## config.mk

```make
export PLATFORM = asap7
export DESIGN_NAME = uart_tx_arbiter
export DESIGN_NICKNAME = d
export VERILOG_FILES = /design/src/rtl/uart_tx_arbiter.sv
export SDC_FILE = /design/constraint.sdc
export NUM_CORES = 1
export LEC_CHECK = 0
export ABC_AREA = 1
export BUFFER_PORTS_ARGS = -buffer_cell BUFx3_ASAP7_75t_R
export CAP_MARGIN = 5
export CORE_ASPECT_RATIO = 1.25
export CORE_MARGIN = 1.2
export CORE_UTILIZATION = 54
export CORNER = BC
export CTS_CLUSTER_DIAMETER = 40
export DETAILED_ROUTE_END_ITERATION = 16
export PLACE_DENSITY = 0.92
export SYNTH_ARGS = -nofsm -noshare
export SYNTH_HDL_FRONTEND = slang
export SYNTH_SLANG_ARGS = --single-unit
```

## constraint.sdc

```tcl
# times in ps, capacitances in fF
create_clock -name clk -period 280 [get_ports clk]
set_clock_uncertainty 5 [all_clocks]
set_input_delay 42 -clock clk [delete_from_list [all_inputs] [get_ports clk]]
set_output_delay 42 -clock clk [all_outputs]
set_load 0.5 [all_outputs]
```

## src/rtl/uart_tx_arbiter.sv

```systemverilog
// Round-robin arbiter sharing one UART transmitter between two byte sources.
// One granted byte is buffered; an owner lock keeps bursts contiguous up to MAX_BURST bytes.
module uart_tx_arbiter #(
    parameter int unsigned DATA_WIDTH = 8,
    parameter int unsigned MAX_BURST  = 16
) (
    input  logic                  clk,
    input  logic                  rst_n,
    input  logic                  i_req0_valid,
    input  logic [DATA_WIDTH-1:0] i_req0_data,
    input  logic                  i_req0_lock,
    output logic                  o_req0_ready,
    input  logic                  i_req1_valid,
    input  logic [DATA_WIDTH-1:0] i_req1_data,
    input  logic                  i_req1_lock,
    output logic                  o_req1_ready,
    output logic [DATA_WIDTH-1:0] o_tx_data,
    output logic                  o_tx_valid,
    input  logic                  i_tx_ready,
    output logic                  o_grant_id,
    output logic                  o_busy
);

    localparam int unsigned CNT_W = $clog2(MAX_BURST + 1);

    typedef enum logic [1:0] {
        ST_IDLE = 2'd0,
        ST_SEND = 2'd1,
        ST_HOLD = 2'd2
    } state_t;

    state_t                r_state;
    logic [DATA_WIDTH-1:0] r_hold_data;
    logic                  r_owner;
    logic                  r_last_grant;
    logic [CNT_W-1:0]      r_burst_cnt;
    logic                  r_tx_valid;
    logic                  r_busy;

    logic                  w_win;
    logic                  w_acc0;
    logic                  w_acc1;
    logic                  w_acc;
    logic [DATA_WIDTH-1:0] w_acc_data;
    logic                  w_own_lock;
    logic [CNT_W-1:0]      w_cnt_next;
    logic                  w_keep;

    // IDLE winner: a lone requester wins, a tie goes to the one not served last
    assign w_win = i_req1_valid & (~i_req0_valid | ~r_last_grant);

    // Ready is gated by rst_n so nothing is accepted while reset is held
    assign w_acc0 = rst_n & i_req0_valid &
                    (((r_state == ST_IDLE) & ~w_win) | ((r_state == ST_HOLD) & ~r_owner));
    assign w_acc1 = rst_n & i_req1_valid &
                    (((r_state == ST_IDLE) & w_win) | ((r_state == ST_HOLD) & r_owner));
    assign w_acc      = w_acc0 | w_acc1;
    assign w_acc_data = w_acc1 ? i_req1_data : i_req0_data;

    assign w_own_lock = r_owner ? i_req1_lock : i_req0_lock;
    assign w_cnt_next = r_burst_cnt + CNT_W'(1);
    assign w_keep     = w_own_lock & (w_cnt_next < CNT_W'(MAX_BURST));

    always_ff @(posedge clk or negedge rst_n) begin
        if (!rst_n) begin
            r_state      <= ST_IDLE;
            r_hold_data  <= '0;
            r_owner      <= 1'b0;
            r_last_grant <= 1'b1;
            r_burst_cnt  <= '0;
            r_tx_valid   <= 1'b0;
            r_busy       <= 1'b0;
        end else begin
            case (r_state)
                ST_IDLE: begin
                    if (w_acc) begin
                        r_hold_data <= w_acc_data;
                        r_owner     <= w_acc1;
                        r_burst_cnt <= '0;
                        r_tx_valid  <= 1'b1;
                        r_busy      <= 1'b1;
                        r_state     <= ST_SEND;
                    end
                end
                ST_SEND: begin
                    if (i_tx_ready) begin
                        r_burst_cnt <= w_cnt_next;
                        r_tx_valid  <= 1'b0;
                        if (w_keep) begin
                            r_state <= ST_HOLD;
                        end else begin
                            r_last_grant <= r_owner;
                            r_busy       <= 1'b0;
                            r_state      <= ST_IDLE;
                        end
                    end
                end
                ST_HOLD: begin
                    // A new byte from the owner outranks a lock drop in the same cycle
                    if (w_acc) begin
                        r_hold_data <= w_acc_data;
                        r_tx_valid  <= 1'b1;
                        r_state     <= ST_SEND;
                    end else if (!w_own_lock) begin
                        r_last_grant <= r_owner;
                        r_busy       <= 1'b0;
                        r_state      <= ST_IDLE;
                    end
                end
                default: begin
                    r_tx_valid <= 1'b0;
                    r_busy     <= 1'b0;
                    r_state    <= ST_IDLE;
                end
            endcase
        end
    end

    assign o_req0_ready = w_acc0;
    assign o_req1_ready = w_acc1;
    assign o_tx_data    = r_hold_data;
    assign o_tx_valid   = r_tx_valid;
    assign o_grant_id   = r_owner;
    assign o_busy       = r_busy;

endmodule

```

==> results of run 1 <==
==> kinds of logic (layout without fill, tap and decap cells) <==
group / after synthesis / count (layout) / synth area share [%]
other: 1 / 19 / 0.226
flip-flops: 19 / 19 / 37.2
AND/OR/NAND/NOR: 48 / 48 / 25.0
buffers and inverters: 35 / 74 / 9.42
AO/OA/AOI/OAI: 45 / 45 / 26.5
XOR/XNOR: 2 / 2 / 1.66
==> cells in the final DEF, fill, tap and decap left out, drive strengths merged <==
master,count
NAND3,3
AOI21,15
AND3,1
BUF,42
OR4,1
XOR2,2
NAND2,31
AO21,12
OA21,1
OAI21,9
AOI22,8
TIEHI,19
INV,32
DFFASRHQN,19
NOR2,12
==> cell type report <==
class / count / area, sq um
multi-input combinational: 95 / 10.3
fill: 173 / 9.35
sequential: 19 / 7.20
timing repair buffer: 38 / 3.32
inverter: 32 / 1.46
tap: 48 / 1.40
tie: 19 / 0.831
clock buffer: 4 / 0.452
==> how the worst max path moves through the flow <==
stage / startpoint / to / cells past startpoint
final: r_state[1] / o_req1_ready / 6
after CTS: r_state[1] / o_req1_ready / 6
after floorplan: r_state[1] / o_busy / 8
after global placement: r_state[1] / o_tx_data[5] / 8
after global routing: r_state[1] / o_req1_ready / 6
after detailed placement: r_state[1] / o_tx_data[7] / 8
==> worst max-delay path: stages, from the launching register on <==
cell	delay (ps)
DFFASRHQNx1	69
NAND2x2	26
INVx1	14
NAND2x1	14
AOI21x1	13
BUFx3	26
BUFx3	17
==> flip-flops by register name, indices dropped and copies added, names as in the netlist <==
| signal | count |
|---|---|
| o_grant_id | 1 |
| r_state | 2 |
| r_burst_cnt | 5 |
| o_tx_valid | 1 |
| o_tx_data | 8 |
| r_last_grant | 1 |
| o_busy | 1 |
==> stage by stage <==
step,utilization (%),power [mW]
after CTS,72.7,0.612
final,72.7,0.609
after global routing,72.7,0.633
after floorplan,-,0.456
after global placement,71.4,0.530
after detailed placement,71.4,0.541
==> report_power, final <==
part	internal, mW	total (mW)	switching, mW
registers	0.156	0.201	0.0453
clock network	0.0387	0.0723	0.0336
logic	0.142	0.336	0.193
==> metal layers <==
metal  routed length, microns  vias to the layer above
M1                          -                      567
M2                        110                      784
M3                        219                      105
M4                         42                       24
M5                         21                        0
M6                          0                        0
M7                          0                        -
==> impl_metrics.yaml, run 1 <==
clocking:
  cts_buffer_depth: 2
  cts_root_buf: "BUFx2"
  cts_tree: "built"
  cts_made_buffers: 3
  clk_pin_slew_worst_paths_ps: 25
  cts_max_level: 1
  postCtsSetupBuffers: 0
  clock_latency_ps: 34
  cts_hold_buf: 0
  cts.repair.resized: 0
  clkSinkCount: 19
floorplan:
  die_x_microns: 7.75
  num_rows: 24
  die_y_microns: 9.09
  initial_utilization_pct: 56.4
  num_io_pins: 36
  coreArea_sq_um: 34.3
  die_area_sq_um: 70.5
logic_synthesis:
  syn_inst: 150
  ys_types: 20
  ys.flop_type: "DFFASRHQNx1"
  synth_seq_cells: 19
  yosysWarnings: 1
  ys_async_sr_fraction_pct: 100
  syn_area_per_cell_sq_um: 0.129
  yosysMostFrequentCell: "INVx1"
  synth_common_cells: "INVx1 (29), NAND2x1 (26), DFFASRHQNx1 (19)"
  ys_seq_area_share_pct: 37.2
  syn-cell-area_sq_um: 19.3
  synthTopCellsByArea: "DFFASRHQNx1 (37%), NAND2x1 (12%), AOI21x1 (9.0%)"
  synth.top_cell.area_share_pct: 37.2
  synth_top_cell_by_area: "DFFASRHQNx1"
timing:
  finalMaxSlewViolations: 0
  period_needed_ps: 263
  period_share_pct: 94.1
  tns_ps: 0
  hold_ws_ps: 1.95
  relSlewSlack_pct: 80.4
  max_freq_ghz: 3.80
  layout_setup_ws_ps: 16.6
  rsz0062_at_grt: "false"
  tightest_slew_ps: 62.8
  setup_violations: 0
  final-hold-violation-count: 0
drt:
  firstDrtPassIters: 3
  wl_microns: 393
  drc: 0
  wl_per_cell_microns: 1.54
  viasPerCell: 5.80
  final_antenna_net_count: 0
  via_count: 1480
  drtIter0Drc: 25
worst_setup_path:
  cp-end-kind: "primary output"
  arrival_ps: 216
  r2r_slack_ps: 43
  reg2reg_depth: 8
  crit_fanout: 10
  start_kind: "flop"
  required_ps: 233
  r2r_end: "o_tx_data[7]"
  reg2reg_from: "r_state[1]"
  worstSetupPathType: "flop to primary output"
status:
  status: "finished, final reports clean"
grt:
  busiest_layer: "M3"
  grt_max_degree: 22
  grt_usage_pct: 7.46
  grt_util_m4_pct: 1.97
  grt_util_m3_pct: 18.1
  gr-total-overflow: 0
  m2_usage_pct: 13.0
  first_global_vias: 1512
  grt_pass1_wl_microns: 660
pwr:
  leakagePower_nw: 12.6
  vdd.ir_drop.worst_mv: 9.55
  p_per_area_nw_per_um2: 24400
placement:
  place_inst: 251
  place_area_sq_um: 24.5
  dp_slack_ps: 49.6
  portBuffers: 35
  dp_hpwl_microns: 329
  gp_congestion: 0.480
finish:
  final_cells: 255
  final_area_sq_um: 24.9
  area_growth_pct: 28.9
  diodes: 0
  drive_above_1_share_pct: 26.6
  nNetsFinal: 231
min_path:
  min_path_type: "input port to asynchronous set/reset pin"
run:
  max_cap_violations: 0
(Power assumes the default switching activity.)
==> run 2, diff against run 1 <==
- CELL_PAD_IN_SITES_DETAIL_PLACEMENT: not set -> 0
- CELL_PAD_IN_SITES_GLOBAL_PLACEMENT: not set -> 2
- CORE_UTILIZATION: 54 -> 34
- PLACE_DENSITY: 0.92 -> 0.91
==> impl_metrics.yaml, run 2 (synthesis gave the netlist of run 1 again) <==
status:
  status: "finished, final reports clean"
placement:
  place_area_sq_um: 24.8
  dp_hpwl_microns: 310
  gp_congestion: 0.515
  place_inst: 263
  portBuffers: 35
clocking:
  cts_made_buffers: 3
  postCtsSetupBuffers: 0
  clkSinkCount: 19
  cts_root_buf: "BUFx2"
  cts.repair.resized: 0
  cts_hold_buf: 0
  cts_tree: "built"
  cts_buffer_depth: 2
  clk_pin_slew_worst_paths_ps: 25
  cts_max_level: 1
  clock_latency_ps: 34
finish:
  area_growth_pct: 30.7
  drive_above_1_share_pct: 26.6
  final_cells: 267
  nNetsFinal: 231
  layout_commonest_cell: "BUFx3"
  final_area_sq_um: 25.3
  nFillCells: 278
  largest_register_ffs: 8
  diodes: 0
  most-common-layout-cells: "BUFx3 (38), INVx1 (29), NAND2x1 (26)"
worst_setup_path:
  arrival_ps: 214
  path_depth: 6
  r2r_end: "o_tx_data[7]"
  worstSetupPathType: "flop to primary output"
  r2r_slack_ps: 46
  start_kind: "flop"
  crit_path_end: "o_req1_ready"
  crit_chain: "NAND2x2 -> INVx1 -> NAND2x1 -> AOI21x1 -> BUFx3 -> BUFx3"
  worst_path_most_repeated_cell: "BUFx3"
  cp_top_family: "flip-flops"
  slowest_stage: "DFFASRHQNx1"
  crit_fanout: 10
  crit_buf_inv: 3
  crit_start: "r_state[1]"
  reg2reg_depth: 8
  slowest_delay_ps: 69
  required_ps: 233
  cp-end-kind: "primary output"
  reg2reg_from: "r_state[1]"
floorplan:
  initial_utilization_pct: 35.7
  num_rows: 30
  die_area_sq_um: 99.1
  die_x_microns: 9.15
  num_io_pins: 36
  die_y_microns: 10.8
  coreArea_sq_um: 54.2
grt:
  grt_usage_pct: 4.78
  first_global_vias: 1379
  grt_pass1_wl_microns: 636
  grt_util_m3_pct: 9.86
  grt_util_m4_pct: 1.20
  busiest_layer: "M2"
  gr-total-overflow: 0
  grt_max_degree: 22
  m2_usage_pct: 10.5
timing:
  period_needed_ps: 261
  finalMaxSlewViolations: 0
  tns_ps: 0
  relSlewSlack_pct: 80.6
  rsz0062_at_grt: "false"
  setup_violations: 0
  max_freq_ghz: 3.84
  tightest_slew_ps: 62.2
  period_share_pct: 93.1
  final-hold-violation-count: 0
pwr:
  leakagePower_nw: 12.6
  vdd.ir_drop.worst_mv: 4.16
  p_per_area_nw_per_um2: 23900
drt:
  m4_length_microns: 24
  wl_m2_microns: 152
  via_count: 1397
  final_antenna_net_count: 0
  wl_microns: 375
  drtIter0Drc: 30
  wl_m3_microns: 184
  firstDrtPassIters: 2
  viasPerCell: 5.23
  wl_per_cell_microns: 1.40
  drc: 0
run:
  max_cap_violations: 0
min_path:
  min_path_type: "input port to asynchronous set/reset pin"
[run 2: how the worst min path moves through the flow]
stage / from / to / slack (ps) / cells after the start
after floorplan: rst_n / r_last_grant / 11 / 0
after global placement: o_tx_data[1] / o_tx_data[1] / 34 / 1
after detailed placement: o_tx_data[0] / o_tx_data[0] / 35 / 1
after CTS: rst_n / o_tx_data[2] / 2 / 1
after global routing: rst_n / o_tx_data[2] / 1 / 1
final: rst_n / o_tx_data[0] / 2 / 1
[run 2: final cells by class]
type / instances / area, sq um / share of cell area [%]
Sequential cell: 19 / 7.20 / 28.5
Timing Repair Buffer: 38 / 3.32 / 13.1
Clock buffer: 4 / 0.452 / 1.79
Multi-Input combinational cell: 95 / 10.3 / 40.6
Inverter: 32 / 1.46 / 5.76
Tie cell: 19 / 0.831 / 3.29
Tap cell: 60 / 1.75 / 6.92
[run 2: per-layer routing]
| layer | share of wire, % | up-vias |
|---|---|---|
| M1 | - | 567 |
| M2 | 41 | 745 |
| M3 | 49 | 71 |
| M4 | 6.4 | 14 |
| M5 | 3.5 | 0 |
| M6 | 0 | 0 |
| M7 | 0 | - |
[run 2: where the power goes]
part | switching [mW] | total, mW | internal, mW
Sequential | 0.0447 | 0.201 | 0.156
Clock | 0.0338 | 0.0725 | 0.0387
Combinational | 0.189 | 0.331 | 0.142
[run 2: stage by stage]
step	utilization [%]	power, mW	hold slack [ps]	worst slack [ps]
after floorplan	-	0.456	11.2	60.5
after global placement	45.8	0.537	34.5	53.3
after detailed placement	45.8	0.539	35.2	50.8
after CTS	46.6	0.610	2.37	18.6
after global routing	46.6	0.632	0.957	9.69
final	46.6	0.604	2.02	19.4
